**src/rtl/gray_conv_arbiter.sv**
```systemverilog
// Round-robin arbiter for four requesters sharing one 4-bit binary/Gray converter with a registered result stage.
// Latency: grant is combinational in cycle T and the result is valid from cycle T+1; one result per cycle when out_ready is held high.
// Backpressure: while out_valid & !out_ready the result is held and gnt stays low; a handshake and a new grant may share an edge.
module gray_conv_arbiter (
    input  logic        clk,
    input  logic        rst_n,
    input  logic [3:0]  req,
    input  logic [15:0] req_data,
    input  logic [3:0]  req_mode,
    output logic [3:0]  gnt,
    output logic        out_valid,
    input  logic        out_ready,
    output logic [3:0]  out_data,
    output logic [1:0]  out_id,
    output logic        out_mode,
    output logic [7:0]  conv_count
);

    typedef enum logic {EMPTY = 1'b0, FULL = 1'b1} state_t;

    state_t     state;
    logic [1:0] last;
    logic [1:0] sel;
    logic [1:0] idx;
    logic       found;
    logic       handshake;
    logic       can_accept;
    logic [3:0] sel_data;
    logic       sel_mode;
    logic [3:0] conv_data;

    function automatic logic [3:0] bin2gray(input logic [3:0] b);
        logic [3:0] g;
        g[3] = b[3];
        g[2] = b[3] ^ b[2];
        g[1] = b[2] ^ b[1];
        g[0] = b[1] ^ b[0];
        return g;
    endfunction

    function automatic logic [3:0] gray2bin(input logic [3:0] g);
        logic [3:0] b;
        b[3] = g[3];
        b[2] = b[3] ^ g[2];
        b[1] = b[2] ^ g[1];
        b[0] = b[1] ^ g[0];
        return b;
    endfunction

    assign handshake  = out_valid & out_ready;
    assign can_accept = (state == EMPTY) | handshake;

    // Search upward from the requester after the last winner, wrapping; last itself is checked last.
    always_comb begin
        gnt   = 4'b0000;
        sel   = last;
        idx   = 2'd0;
        found = 1'b0;
        for (int k = 1; k <= 4; k++) begin
            idx = last + 2'(k);
            if (!found && req[idx]) begin
                found = 1'b1;
                sel   = idx;
            end
        end
        if (rst_n && can_accept && found)
            gnt = 4'b0001 << sel;
    end

    assign sel_data  = req_data[{sel, 2'b00} +: 4];
    assign sel_mode  = req_mode[sel];
    assign conv_data = sel_mode ? gray2bin(sel_data) : bin2gray(sel_data);

    always_ff @(posedge clk or negedge rst_n) begin
        if (!rst_n) begin
            state      <= EMPTY;
            out_valid  <= 1'b0;
            out_data   <= 4'd0;
            out_id     <= 2'd0;
            out_mode   <= 1'b0;
            last       <= 2'd3;
            conv_count <= 8'd0;
        end else begin
            if (handshake)
                conv_count <= conv_count + 8'd1;
            if (|gnt) begin
                out_data <= conv_data;
                out_id   <= sel;
                out_mode <= sel_mode;
                last     <= sel;
            end
            case (state)
                EMPTY: begin
                    if (|gnt) begin
                        state     <= FULL;
                        out_valid <= 1'b1;
                    end
                end
                FULL: begin
                    if (handshake && !(|gnt)) begin
                        state     <= EMPTY;
                        out_valid <= 1'b0;
                    end
                end
                default: begin
                    state     <= EMPTY;
                    out_valid <= 1'b0;
                end
            endcase
        end
    end

endmodule

```
**config.mk**
```make
export PLATFORM = asap7
export DESIGN_NAME = gray_conv_arbiter
export DESIGN_NICKNAME = d
export VERILOG_FILES = /design/src/rtl/gray_conv_arbiter.sv
export SDC_FILE = /design/constraint.sdc
export NUM_CORES = 1
export LEC_CHECK = 0
export BUFFER_PORTS_ARGS = -buffer_cell BUFx2_ASAP7_75t_R
export CAP_MARGIN = 5
export CORE_UTILIZATION = 52
export CORNER = BC
export DETAILED_ROUTE_END_ITERATION = 16
export GPL_TIMING_DRIVEN = 1
export PLACE_DENSITY = 0.81
export SLEW_MARGIN = 0
export SYNTH_ARGS = -nofsm -noshare
export SYNTH_HDL_FRONTEND = slang
export SYNTH_SLANG_ARGS = --single-unit
```
**constraint.sdc**
```tcl
# times in ps, capacitances in fF
create_clock -name clk -period 320 [get_ports clk]
set_clock_uncertainty 20 [all_clocks]
set_input_delay 16 -clock clk [delete_from_list [all_inputs] [get_ports clk]]
set_output_delay 16 -clock clk [all_outputs]
set_load 1 [all_outputs]
```
==> impl_metrics.xml, run 1 <==
<?xml version="1.0" encoding="UTF-8"?>
<metrics>
  <group name="status">
    <metric name="run_status" unit="">finished, final reports clean</metric>
  </group>
  <group name="global_routing">
    <metric name="grtUsageTotal" unit="">0.0737</metric>
    <metric name="vias_in_the_first_global_route" unit="">1606</metric>
    <metric name="global_route_wire_length_before_repair" unit="µm">633</metric>
    <metric name="globalRoute.totalOverflow" unit="">0</metric>
    <metric name="grt_max_degree" unit="">20</metric>
  </group>
  <group name="routing">
    <metric name="final_antenna_net_count" unit="">0</metric>
    <metric name="vias_per_cell" unit="">5.83</metric>
    <metric name="drt_wl_total" unit="µm">377</metric>
    <metric name="wl_per_cell" unit="µm">1.46</metric>
    <metric name="detail_route.iter0.violations" unit="">23</metric>
    <metric name="vias" unit="">1510</metric>
    <metric name="dr.pass1.iters" unit="">2</metric>
    <metric name="remaining_drc_errors" unit="">0</metric>
  </group>
  <group name="place">
    <metric name="post-dp-hpwl" unit="µm">310</metric>
    <metric name="gp_congestion" unit="">0.497</metric>
    <metric name="portBuffers" unit="">46</metric>
    <metric name="dp.cells" unit="">250</metric>
  </group>
  <group name="synthesis">
    <metric name="ys_warn_count" unit="">1</metric>
    <metric name="main_area_contributors_after_synthesis" unit="">DFFASRHQNx1_ASAP7_75t_R (37%), AND3x1_ASAP7_75t_R (6.3%), INVx1_ASAP7_75t_R (5.4%)</metric>
    <metric name="synth-seq-cells" unit="">19</metric>
    <metric name="post-synth-top-area-cell" unit="">DFFASRHQNx1_ASAP7_75t_R</metric>
    <metric name="post_synth_inst_count" unit="">145</metric>
    <metric name="synth.cell_area" unit="µm²">19.3</metric>
    <metric name="yosysTopAreaCellShare" unit="">0.373</metric>
    <metric name="synth_area_per_cell" unit="µm²">0.133</metric>
    <metric name="seq_area_frac_synth" unit="">0.373</metric>
    <metric name="ys_types" unit="">30</metric>
  </group>
  <group name="clock_network">
    <metric name="cts_tree" unit="">done</metric>
    <metric name="numCtsBuffers" unit="">3</metric>
    <metric name="clockRootBuffer" unit="">BUFx2_ASAP7_75t_R</metric>
    <metric name="tritoncts_num_sinks" unit="">19</metric>
    <metric name="clk_transition_reported_paths" unit="ps">24</metric>
    <metric name="clockBufferDepth" unit="">2</metric>
    <metric name="h-tree-depth" unit="">1</metric>
    <metric name="cts-resized-gates" unit="">0</metric>
    <metric name="later_pin_clock_latency_in_the_skew_report" unit="ps">33</metric>
  </group>
  <group name="pwr">
    <metric name="comb_power_share" unit="">0.307</metric>
    <metric name="netSwitchingFraction" unit="">0.334</metric>
    <metric name="p_int" unit="mW">0.107</metric>
    <metric name="power.leakage" unit="nW">14.5</metric>
    <metric name="power-per-cell-area" unit="mW/mm²">6450</metric>
    <metric name="max-vdd-ir-drop" unit="mV">2.72</metric>
    <metric name="total_switching_power" unit="mW">0.0538</metric>
    <metric name="power.sequential.fraction" unit="">0.420</metric>
    <metric name="clockPowerShare" unit="">0.273</metric>
  </group>
  <group name="run">
    <metric name="max_cap_viol_count" unit="">0</metric>
  </group>
  <group name="floorplanning">
    <metric name="number_of_cell_rows" unit="">22</metric>
    <metric name="floorplan.die_area" unit="µm²">65.5</metric>
    <metric name="io-pin-count" unit="">47</metric>
    <metric name="floorplan.initialDensity" unit="">0.538</metric>
    <metric name="floorplan.core_area" unit="µm²">35.9</metric>
    <metric name="die-width" unit="µm">8.10</metric>
    <metric name="die_height" unit="µm">8.10</metric>
  </group>
  <group name="sta">
    <metric name="report.final.hold_viol_count" unit="">0</metric>
    <metric name="rsz0062_at_grt" unit="">false</metric>
    <metric name="min_period" unit="ps">290</metric>
    <metric name="max_fclk" unit="MHz">3450</metric>
    <metric name="setup-tns-final" unit="ps">0</metric>
    <metric name="maxSlewViolCount" unit="">0</metric>
    <metric name="worst-slew-pin-transition" unit="ps">69.6</metric>
    <metric name="final-setup-viol-count" unit="">0</metric>
    <metric name="worst_slew_margin_rel" unit="">0.783</metric>
    <metric name="period_share" unit="">0.907</metric>
    <metric name="fin_worst_hold_slack" unit="ps">3.92</metric>
  </group>
  <group name="setup_path">
    <metric name="critical_path.max_fanout" unit="">10</metric>
    <metric name="crit_path_end_kind" unit="">flip-flop</metric>
    <metric name="cp_slowest_cell" unit="">DFFASRHQNx1_ASAP7_75t_R</metric>
    <metric name="critPathArrivalTime" unit="ps">291</metric>
    <metric name="cp.required" unit="ps">321</metric>
    <metric name="crit_path_max_incr_delay" unit="ps">66</metric>
    <metric name="worst_setup_path_start_kind" unit="">flip-flop</metric>
    <metric name="path_cells" unit="">AND2x4 &gt; AO21x1 &gt; AO221x1 &gt; OA21x2 &gt; OR3x1 &gt; XNOR2x1 &gt; OA211x2 &gt; AOI221x1</metric>
    <metric name="crit_type" unit="">reg2reg</metric>
  </group>
  <group name="cells_and_area">
    <metric name="insertedDiodeCount" unit="">0</metric>
    <metric name="area_growth" unit="%">29.4</metric>
    <metric name="fraction_of_layout_cells_with_a_size_suffix_above_1" unit="">0.437</metric>
    <metric name="filler_cell_count" unit="">197</metric>
    <metric name="design.final.nets" unit="">243</metric>
    <metric name="finish.cell_count_without_fillers" unit="">259</metric>
  </group>
  <group name="worst_hold_path">
    <metric name="hold_class" unit="">in2reg</metric>
  </group>
</metrics>
[Yosys cell counts]
library cell              n
AOI221x1_ASAP7_75t_R      2
DFFASRHQNx1_ASAP7_75t_R  19
BUFx2_ASAP7_75t_R         1
OA211x2_ASAP7_75t_R       2
BUFx6f_ASAP7_75t_R        2
BUFx4f_ASAP7_75t_R        1
XNOR2x2_ASAP7_75t_R       6
OR2x2_ASAP7_75t_R         3
AOI21x1_ASAP7_75t_R       5
OR4x1_ASAP7_75t_R         1
XNOR2x1_ASAP7_75t_R       2
AO31x2_ASAP7_75t_R        1
AND3x1_ASAP7_75t_R       14
AND2x4_ASAP7_75t_R        1
AO22x1_ASAP7_75t_R        1
AND2x2_ASAP7_75t_R       11
TIEHIx1_ASAP7_75t_R       1
NOR2x1_ASAP7_75t_R        7
OR3x1_ASAP7_75t_R         9
OA21x2_ASAP7_75t_R       10
AO221x1_ASAP7_75t_R       1
AO21x1_ASAP7_75t_R        7
NOR3x1_ASAP7_75t_R        1
NAND2x2_ASAP7_75t_R       1
INVx1_ASAP7_75t_R        24
AND3x2_ASAP7_75t_R        1
NOR3x2_ASAP7_75t_R        1
OAI21x1_ASAP7_75t_R       4
NAND2x1_ASAP7_75t_R       5
XOR2x2_ASAP7_75t_R        1
[registers in the layout, summed over array words and instances, names as in the netlist]
signal      count
out_id          2
conv_count      8
out_valid       1
state           1
last            2
out_mode        1
out_data        4
[area by class of cell]
type | count | area [µm²] | share of cell area
clock buffers | 4 | 0.292 | 0.0117
inverters | 24 | 1.05 | 0.0420
multi-input cells | 97 | 10.5 | 0.422
flip-flops and latches | 19 | 7.20 | 0.288
well taps | 44 | 1.28 | 0.0513
tie cells | 19 | 0.831 | 0.0332
repair buffers | 52 | 3.81 | 0.152
[final timing paths]
check | startpoint | end | slack (ps) | cells after the start
setup / recovery | last[1] | out_data[0] | 30 | 8
hold / removal | req_data[3] | out_data[3] | 4 | 5
setup reg to reg | last[1] | out_data[0] | 30 | 8
hold reg to reg | out_id[1] | out_id[1] | 21 | 1
max in group asynchronous | rst_n | last[1] | 238 | 4
min in group asynchronous | rst_n | out_data[0] | 4 | 4
[worst max-delay path, delay by kind of cell (launching register included)]
kind	cells	cell delay, ps
compound gates	5	121
flops	1	66
simple gates	2	50
xor+xnor	1	19
[metal layers]
metal	GRT usage	vias up	wire length, µm
M1	-	592	-
M4	0.0287	34	35
M6	0	0	0
M7	0	-	0
M5	0.0256	0	24
M2	0.139	786	120
M3	0.164	98	197
[stage by stage]
| step | total power, mW | area [µm²] | worst slack [ps] | util |
|---|---|---|---|---|
| finish | 0.161 | 25.0 | 29.8 | 0.696 |
| global route | 0.166 | 25.0 | 23.1 | 0.696 |
| CTS | 0.162 | 25.0 | 30.9 | 0.696 |
| detailed placement | 0.118 | 24.3 | 33.2 | 0.678 |
| global placement | 0.117 | 24.3 | 39.3 | 0.678 |
| floorplan | 0.104 | 20.1 | 63.6 | - |
[power groups by stage]
stage               registers, mW  logic, mW  clock network [mW]
finish                     0.0678     0.0495              0.0440
global route               0.0679     0.0519              0.0459
CTS                        0.0678     0.0493              0.0445
detailed placement         0.0699     0.0478                   0
global placement           0.0698     0.0471                   0
floorplan                  0.0697     0.0346                   0
[timing repair]
action | in CTS | in global routing
hold buffers | 5 | 0
setup buffers | 0 | 0
endpoints found under the hold margin | 21 | 0
endpoints found under the setup margin | 0 | 0
[cell usage in the layout (no fill, tap or decap)]
cell type                instances
OA21x2_ASAP7_75t_R              10
AOI221x1_ASAP7_75t_R             2
AO31x2_ASAP7_75t_R               1
INVx1_ASAP7_75t_R               24
OA211x2_ASAP7_75t_R              2
XOR2x2_ASAP7_75t_R               1
AND2x2_ASAP7_75t_R              11
BUFx3_ASAP7_75t_R                1
AOI21x1_ASAP7_75t_R              5
OR2x2_ASAP7_75t_R                3
NAND2x1_ASAP7_75t_R              5
DFFASRHQNx1_ASAP7_75t_R         19
XNOR2x1_ASAP7_75t_R              2
NOR2x1_ASAP7_75t_R               7
NOR3x2_ASAP7_75t_R               1
NAND2x2_ASAP7_75t_R              1
OR3x1_ASAP7_75t_R                9
AO21x1_ASAP7_75t_R               7
AND3x2_ASAP7_75t_R               1
AO22x1_ASAP7_75t_R               1
AO221x1_ASAP7_75t_R              1
NOR3x1_ASAP7_75t_R               1
AND3x1_ASAP7_75t_R              14
XNOR2x2_ASAP7_75t_R              6
TIEHIx1_ASAP7_75t_R             19
BUFx2_ASAP7_75t_R               55
AND2x4_ASAP7_75t_R               1
OR4x1_ASAP7_75t_R                1
OAI21x1_ASAP7_75t_R              4
[cells by family after synthesis]
kind of cell    count (synthesis)  share of synthesized area
xor+xnor                        9                     0.0762
simple gates                   55                      0.271
buf+inv                        28                     0.0792
flops                          19                      0.373
compound gates                 33                      0.198
other cells                     1                    0.00226
No activity file was read; power rests on OpenSTA's default activity.
==> inputs of run 2 (changes only) <==
--- a/config.mk
+++ b/config.mk
@@ -5,13 +5,14 @@
 export SDC_FILE = /design/constraint.sdc
 export NUM_CORES = 1
 export LEC_CHECK = 0
+export ABC_AREA = 1
 export BUFFER_PORTS_ARGS = -buffer_cell BUFx2_ASAP7_75t_R
 export CAP_MARGIN = 5
-export CORE_UTILIZATION = 52
+export CORE_UTILIZATION = 55
 export CORNER = BC
 export DETAILED_ROUTE_END_ITERATION = 16
 export GPL_TIMING_DRIVEN = 1
-export PLACE_DENSITY = 0.81
+export PLACE_DENSITY = 0.82
 export SLEW_MARGIN = 0
 export SYNTH_ARGS = -nofsm -noshare
 export SYNTH_HDL_FRONTEND = slang
==> impl_metrics.xml, run 2 <==
<?xml version="1.0" encoding="UTF-8"?>
<metrics>
  <group name="status">
    <metric name="run_status" unit="">finished, violations left</metric>
    <metric name="violations" unit="">negative setup slack</metric>
  </group>
  <group name="setup_path">
    <metric name="critPathArrivalTime" unit="ps">326</metric>
    <metric name="crit_type" unit="">reg2reg</metric>
    <metric name="path_cells" unit="">BUFx3 &gt; BUFx3 &gt; NAND2x1 &gt; INVx1 &gt; OAI21x1 &gt; NAND2x2 &gt; AOI211x1 &gt; BUFx6f &gt; NOR2x2 &gt; INVx4 &gt; AND2x2 &gt; OA21x2 &gt; NOR2x2 &gt; AOI21x1 &gt; AOI21x1 &gt; XOR2x1 &gt; OAI21x1</metric>
    <metric name="crit_path_end_kind" unit="">flip-flop</metric>
    <metric name="cp_slowest_cell" unit="">DFFASRHQNx1_ASAP7_75t_R</metric>
    <metric name="crit_path_max_incr_delay" unit="ps">49</metric>
    <metric name="critical_path.max_fanout" unit="">5</metric>
    <metric name="cp.required" unit="ps">320</metric>
    <metric name="worst_setup_path_start_kind" unit="">flip-flop</metric>
  </group>
  <group name="routing">
    <metric name="final_antenna_net_count" unit="">0</metric>
    <metric name="remaining_drc_errors" unit="">0</metric>
    <metric name="vias_per_cell" unit="">5.47</metric>
    <metric name="wl_per_cell" unit="µm">1.32</metric>
    <metric name="drt_wl_total" unit="µm">487</metric>
    <metric name="vias" unit="">2019</metric>
    <metric name="detail_route.iter0.violations" unit="">7</metric>
    <metric name="dr.pass1.iters" unit="">4</metric>
  </group>
  <group name="cells_and_area">
    <metric name="most_common_cell_after_layout_fill_and_taps_aside" unit="">BUFx2_ASAP7_75t_R</metric>
    <metric name="largest_register" unit="">conv_count</metric>
    <metric name="insertedDiodeCount" unit="">0</metric>
    <metric name="largest_registers" unit="">conv_count (8), out_data (4)</metric>
    <metric name="ff_latch_area" unit="µm²">7.20</metric>
    <metric name="multi_input_gate_area" unit="µm²">15.7</metric>
    <metric name="design.final.nets" unit="">347</metric>
    <metric name="largest_register_ffs" unit="">8</metric>
    <metric name="fraction_of_layout_cells_with_a_size_suffix_above_1" unit="">0.483</metric>
    <metric name="most-common-layout-cells" unit="">BUFx2_ASAP7_75t_R (52), INVx1_ASAP7_75t_R (40), BUFx3_ASAP7_75t_R (39)</metric>
    <metric name="filler_cell_count" unit="">240</metric>
    <metric name="design_area" unit="µm²">35.8</metric>
    <metric name="area_growth" unit="%">39.4</metric>
  </group>
  <group name="sta">
    <metric name="final-setup-viol-count" unit="">4</metric>
    <metric name="setup-tns-final" unit="ps">-10.7</metric>
    <metric name="fin_ws" unit="ps">-6.24</metric>
    <metric name="report.final.hold_viol_count" unit="">0</metric>
    <metric name="rsz0062_at_grt" unit="">true</metric>
    <metric name="worst-slew-pin-transition" unit="ps">62.7</metric>
    <metric name="maxSlewViolCount" unit="">0</metric>
    <metric name="period_share" unit="">1.02</metric>
    <metric name="max_fclk" unit="MHz">3070</metric>
    <metric name="min_period" unit="ps">326</metric>
    <metric name="worst_slew_margin_rel" unit="">0.804</metric>
  </group>
  <group name="synthesis">
    <metric name="yosysMostFrequentCell" unit="">INVx1_ASAP7_75t_R</metric>
    <metric name="synth-seq-cells" unit="">19</metric>
    <metric name="synth.cell_area" unit="µm²">25.7</metric>
    <metric name="dominantRegCellSynth" unit="">DFFASRHQNx1_ASAP7_75t_R</metric>
    <metric name="synth_area_per_cell" unit="µm²">0.125</metric>
    <metric name="main_area_contributors_after_synthesis" unit="">DFFASRHQNx1_ASAP7_75t_R (28%), NAND2x1_ASAP7_75t_R (9.2%), NAND2x2_ASAP7_75t_R (7.4%)</metric>
    <metric name="post_synth_inst_count" unit="">206</metric>
    <metric name="ys_warn_count" unit="">1</metric>
    <metric name="ys_types" unit="">28</metric>
    <metric name="post-synth-top-area-cell" unit="">DFFASRHQNx1_ASAP7_75t_R</metric>
    <metric name="yosysTopAreaCellShare" unit="">0.281</metric>
    <metric name="seq_area_frac_synth" unit="">0.281</metric>
    <metric name="postSynth.asyncResetShare" unit="">1.00</metric>
    <metric name="yosys-top-cells-count" unit="">INVx1_ASAP7_75t_R (42), NAND2x1_ASAP7_75t_R (27), DFFASRHQNx1_ASAP7_75t_R (19)</metric>
  </group>
  <group name="clock_network">
    <metric name="clockBufferDepth" unit="">2</metric>
    <metric name="numCtsBuffers" unit="">3</metric>
    <metric name="clk_transition_reported_paths" unit="ps">24</metric>
    <metric name="cts_tree" unit="">done</metric>
    <metric name="tritoncts_num_sinks" unit="">19</metric>
    <metric name="later_pin_clock_latency_in_the_skew_report" unit="ps">33</metric>
    <metric name="h-tree-depth" unit="">1</metric>
    <metric name="clockRootBuffer" unit="">BUFx2_ASAP7_75t_R</metric>
  </group>
  <group name="run">
    <metric name="max_cap_viol_count" unit="">0</metric>
  </group>
  <group name="floorplanning">
    <metric name="floorplan.initialDensity" unit="">0.559</metric>
    <metric name="die-width" unit="µm">8.83</metric>
    <metric name="floorplan.die_area" unit="µm²">78.0</metric>
    <metric name="floorplan.core_area" unit="µm²">45.9</metric>
    <metric name="number_of_cell_rows" unit="">25</metric>
    <metric name="io-pin-count" unit="">47</metric>
    <metric name="die_height" unit="µm">8.83</metric>
  </group>
  <group name="global_routing">
    <metric name="globalRoute.totalOverflow" unit="">0</metric>
    <metric name="grt_max_degree" unit="">20</metric>
    <metric name="grtUsageTotal" unit="">0.0787</metric>
    <metric name="global_route_wire_length_before_repair" unit="µm">795</metric>
    <metric name="vias_in_the_first_global_route" unit="">1935</metric>
  </group>
  <group name="place">
    <metric name="dpl-instance-area" unit="µm²">33.2</metric>
    <metric name="portBuffers" unit="">46</metric>
    <metric name="post-dp-hpwl" unit="µm">382</metric>
    <metric name="gp_congestion" unit="">0.493</metric>
  </group>
  <group name="worst_hold_path">
    <metric name="hold_class" unit="">in2reg</metric>
  </group>
</metrics>
run 2: metal layers:
layer | vias up | track usage | share of wire | routed length (µm)
M1 | 834 | - | - | -
M2 | 1057 | 0.161 | 0.34 | 168
M3 | 100 | 0.168 | 0.50 | 242
M4 | 26 | 0.0224 | 0.11 | 53
M5 | 2 | 0.0290 | 0.045 | 22
M6 | 0 | 0 | 0 | 0
M7 | - | 0 | 0 | 0
run 2: worst max-delay path: cells and delay by family (launching register included):
kind | cells | cell delay, ps
XOR/XNOR | 1 | 19
AND/OR/NAND/NOR | 5 | 64
flip-flops | 1 | 49
buffers and inverters | 5 | 71
AO/OA/AOI/OAI | 6 | 85
run 2: cell families after synthesis:
group	after synthesis	synth area share
XOR/XNOR	12	0.0755
AND/OR/NAND/NOR	77	0.323
flip-flops	19	0.281
other	1	0.00170
buffers and inverters	50	0.119
AO/OA/AOI/OAI	47	0.200
run 2: repair_timing:
item | in CTS | in global routing
setup buffers | 14 | 3
endpoints found under the hold margin | 22 | 0
gates resized for setup | 4 | 7
cloned | 0 | 0
pin swaps | 16 | 11
hold buffers | 4 | 0
endpoints found under the setup margin | 5 | 6
run 2: path summary, 6_finish.rpt:
check                       startpoint             to  slack [ps]  cells after the start
hold reg to reg            out_data[1]    out_data[1]          20                      1
setup / recovery               last[0]    out_data[0]          -6                     17
max in group asynchronous        rst_n        last[0]         242                      4
setup reg to reg               last[0]    out_data[0]          -6                     17
hold / removal             req_data[0]    out_data[0]           1                      5
min in group asynchronous        rst_n  conv_count[1]           4                      4
run 2: final cells by class:
class,count,share of cell area
tie cells,19,0.0232
well taps,50,0.0407
multi-input cells,136,0.440
repair buffers,95,0.225
flip-flops and latches,19,0.201
inverters,46,0.0623
clock buffers,4,0.00815
run 2: per-stage QoR:
stage,hold WS (ps),std cells,utilization,setup slack [ps]
2_1_floorplan,-29.8,224,-,-12.8
3_3_place_gp,6.04,344,0.723,-5.23
3_5_place_dp,6.12,344,0.723,-10.3
4_1_cts,0.689,366,0.768,-4.93
5_1_grt,0.309,369,0.779,-14.8
6_report,1.09,369,0.779,-6.24
Power of run 2 is not shown: default switching activity piles up to over one toggle a cycle in this logic, so the estimate is an artifact.
==> inputs of run 3 (changes only) <==
--- a/config.mk
+++ b/config.mk
@@ -8,11 +8,13 @@
 export ABC_AREA = 1
 export BUFFER_PORTS_ARGS = -buffer_cell BUFx2_ASAP7_75t_R
 export CAP_MARGIN = 5
-export CORE_UTILIZATION = 55
+export CELL_PAD_IN_SITES_DETAIL_PLACEMENT = 0
+export CELL_PAD_IN_SITES_GLOBAL_PLACEMENT = 1
+export CORE_UTILIZATION = 42
 export CORNER = BC
 export DETAILED_ROUTE_END_ITERATION = 16
 export GPL_TIMING_DRIVEN = 1
-export PLACE_DENSITY = 0.82
+export PLACE_DENSITY_LB_ADDON = 0.1
 export SLEW_MARGIN = 0
 export SYNTH_ARGS = -nofsm -noshare
 export SYNTH_HDL_FRONTEND = slang
==> impl_metrics.xml, run 3 (same netlist as run 2, synthesis figures left out) <==
<?xml version="1.0" encoding="UTF-8"?>
<metrics>
  <group name="status">
    <metric name="run_status" unit="">finished, violations left</metric>
    <metric name="violations" unit="">negative setup slack</metric>
  </group>
  <group name="global_routing">
    <metric name="grtUsageTotal" unit="">0.0604</metric>
    <metric name="global_route_wire_length_before_repair" unit="µm">784</metric>
    <metric name="globalRoute.totalOverflow" unit="">0</metric>
    <metric name="vias_in_the_first_global_route" unit="">1922</metric>
    <metric name="grt_max_degree" unit="">20</metric>
  </group>
  <group name="routing">
    <metric name="remaining_drc_errors" unit="">0</metric>
    <metric name="drt_wl_total" unit="µm">450</metric>
    <metric name="detail_route.iter0.violations" unit="">16</metric>
    <metric name="wl_per_cell" unit="µm">1.21</metric>
    <metric name="vias_per_cell" unit="">5.11</metric>
    <metric name="vias" unit="">1896</metric>
    <metric name="final_antenna_net_count" unit="">0</metric>
    <metric name="dr.pass1.iters" unit="">2</metric>
  </group>
  <group name="clock_network">
    <metric name="clk_transition_reported_paths" unit="ps">25</metric>
    <metric name="clockRootBuffer" unit="">BUFx2_ASAP7_75t_R</metric>
    <metric name="cts_tree" unit="">done</metric>
    <metric name="clockBufferDepth" unit="">2</metric>
    <metric name="h-tree-depth" unit="">1</metric>
    <metric name="numCtsBuffers" unit="">3</metric>
    <metric name="later_pin_clock_latency_in_the_skew_report" unit="ps">33</metric>
    <metric name="tritoncts_num_sinks" unit="">19</metric>
  </group>
  <group name="setup_path">
    <metric name="worst_setup_path_start_kind" unit="">flip-flop</metric>
    <metric name="cp.required" unit="ps">321</metric>
    <metric name="path_cells" unit="">BUFx6f &gt; XOR2x2 &gt; OAI21x1 &gt; NAND2x2 &gt; AOI211x1 &gt; BUFx6f &gt; NOR2x2 &gt; BUFx3 &gt; OAI21x1 &gt; AOI21x1 &gt; NOR2x2 &gt; AOI21x1 &gt; AOI21x1 &gt; XOR2x1 &gt; OAI21x1</metric>
    <metric name="critical_path.max_fanout" unit="">6</metric>
    <metric name="crit_path_end_kind" unit="">flip-flop</metric>
    <metric name="critPathArrivalTime" unit="ps">330</metric>
    <metric name="crit_type" unit="">reg2reg</metric>
    <metric name="crit_path_max_incr_delay" unit="ps">52</metric>
    <metric name="cp_slowest_cell" unit="">DFFASRHQNx1_ASAP7_75t_R</metric>
  </group>
  <group name="cells_and_area">
    <metric name="most_common_cell_after_layout_fill_and_taps_aside" unit="">BUFx2_ASAP7_75t_R</metric>
    <metric name="largest_register" unit="">conv_count</metric>
    <metric name="largest_register_ffs" unit="">8</metric>
    <metric name="largest_registers" unit="">conv_count (8), out_data (4)</metric>
    <metric name="insertedDiodeCount" unit="">0</metric>
    <metric name="area_growth" unit="%">41.5</metric>
    <metric name="design.final.nets" unit="">343</metric>
    <metric name="fraction_of_layout_cells_with_a_size_suffix_above_1" unit="">0.495</metric>
    <metric name="design_area" unit="µm²">36.3</metric>
    <metric name="most-common-layout-cells" unit="">BUFx2_ASAP7_75t_R (52), INVx1_ASAP7_75t_R (38), BUFx3_ASAP7_75t_R (30)</metric>
  </group>
  <group name="sta">
    <metric name="maxSlewViolCount" unit="">0</metric>
    <metric name="fin_ws" unit="ps">-8.57</metric>
    <metric name="period_share" unit="">1.03</metric>
    <metric name="final-setup-viol-count" unit="">2</metric>
    <metric name="max_fclk" unit="MHz">3040</metric>
    <metric name="min_period" unit="ps">329</metric>
    <metric name="worst-slew-pin-transition" unit="ps">63.4</metric>
    <metric name="report.final.hold_viol_count" unit="">0</metric>
    <metric name="fin_worst_hold_slack" unit="ps">0.278</metric>
    <metric name="rsz0062_at_grt" unit="">true</metric>
    <metric name="worst_slew_margin_rel" unit="">0.802</metric>
  </group>
  <group name="floorplanning">
    <metric name="number_of_cell_rows" unit="">28</metric>
    <metric name="floorplan.core_area" unit="µm²">58.8</metric>
    <metric name="io-pin-count" unit="">47</metric>
    <metric name="floorplan.initialDensity" unit="">0.437</metric>
    <metric name="die-width" unit="µm">9.82</metric>
    <metric name="floorplan.die_area" unit="µm²">96.4</metric>
    <metric name="die_height" unit="µm">9.82</metric>
  </group>
  <group name="run">
    <metric name="max_cap_viol_count" unit="">0</metric>
  </group>
  <group name="place">
    <metric name="gp_congestion" unit="">0.531</metric>
    <metric name="portBuffers" unit="">46</metric>
    <metric name="post-dp-hpwl" unit="µm">391</metric>
    <metric name="dpl-instance-area" unit="µm²">33.9</metric>
  </group>
  <group name="worst_hold_path">
    <metric name="hold_class" unit="">in2reg</metric>
  </group>
</metrics>
run 3: cell types whose count changed in the layout (fill, tap and decap cells not counted), sizes merged:
cell,before,now
BUF,99,95
run 3: metal layers:
metal / up-vias / global-route usage / wire, µm
M5: 0 / 0.0282 / 31
M6: 0 / 0 / 0
M3: 68 / 0.117 / 214
M4: 25 / 0.0108 / 21
M1: 825 / - / -
M7: - / 0 / 0
M2: 978 / 0.138 / 183
run 3: worst max-delay path, delay by kind of cell (launching register included):
kind	cells	cell delay [ps]
AOI/OAI and AO/OA	7	85
xor gates and xnor gates	2	51
buffers and inverters	3	59
DFF	1	52
and+or+nand+nor	3	43
run 3: final timing paths:
check / start / slack, ps / depth (start not counted) / end
max in group asynchronous: rst_n / 243 / 4 / last[1]
worst max register to register: last[0] / -9 / 15 / out_data[0]
worst min-delay path: req_data[12] / 0.3 / 5 / out_data[0]
min in group asynchronous: rst_n / 2 / 4 / conv_count[0]
worst max-delay path: last[0] / -9 / 15 / out_data[0]
worst min register to register: out_data[1] / 21 / 1 / out_data[1]
run 3: cell type report:
type	instances	area, µm²
Timing Repair Buffer	91	7.92
Tie cell	19	0.831
Sequential cell	19	7.20
Clock buffer	4	0.452
Multi-Input combinational cell	136	16.0
Fill cell	357	22.5
Inverter	46	2.30
Tap cell	56	1.63
run 3: repair_timing:
item | 4_1_cts | 5_1_grt
endpoints found under the hold margin | 21 | 0
endpoints found under the setup margin | 6 | 6
resized for setup | 15 | 9
gates cloned | 1 | 0
setup buffers | 8 | 0
hold buffers | 4 | 0
pin swaps | 18 | 7
run 3: stage by stage:
stage / std cells / setup slack [ps] / TNS [ps] / util
finish: 371 / -8.57 / -13.9 / 0.618
global route: 371 / -19.7 / -40.1 / 0.618
CTS: 371 / -8.27 / -19.0 / 0.613
floorplan: 224 / -12.8 / -20.1 / -
detailed placement: 354 / -9.78 / -11.4 / 0.577
global placement: 354 / -8.98 / -9.88 / 0.577
Power of run 3 is left out for the same reason.
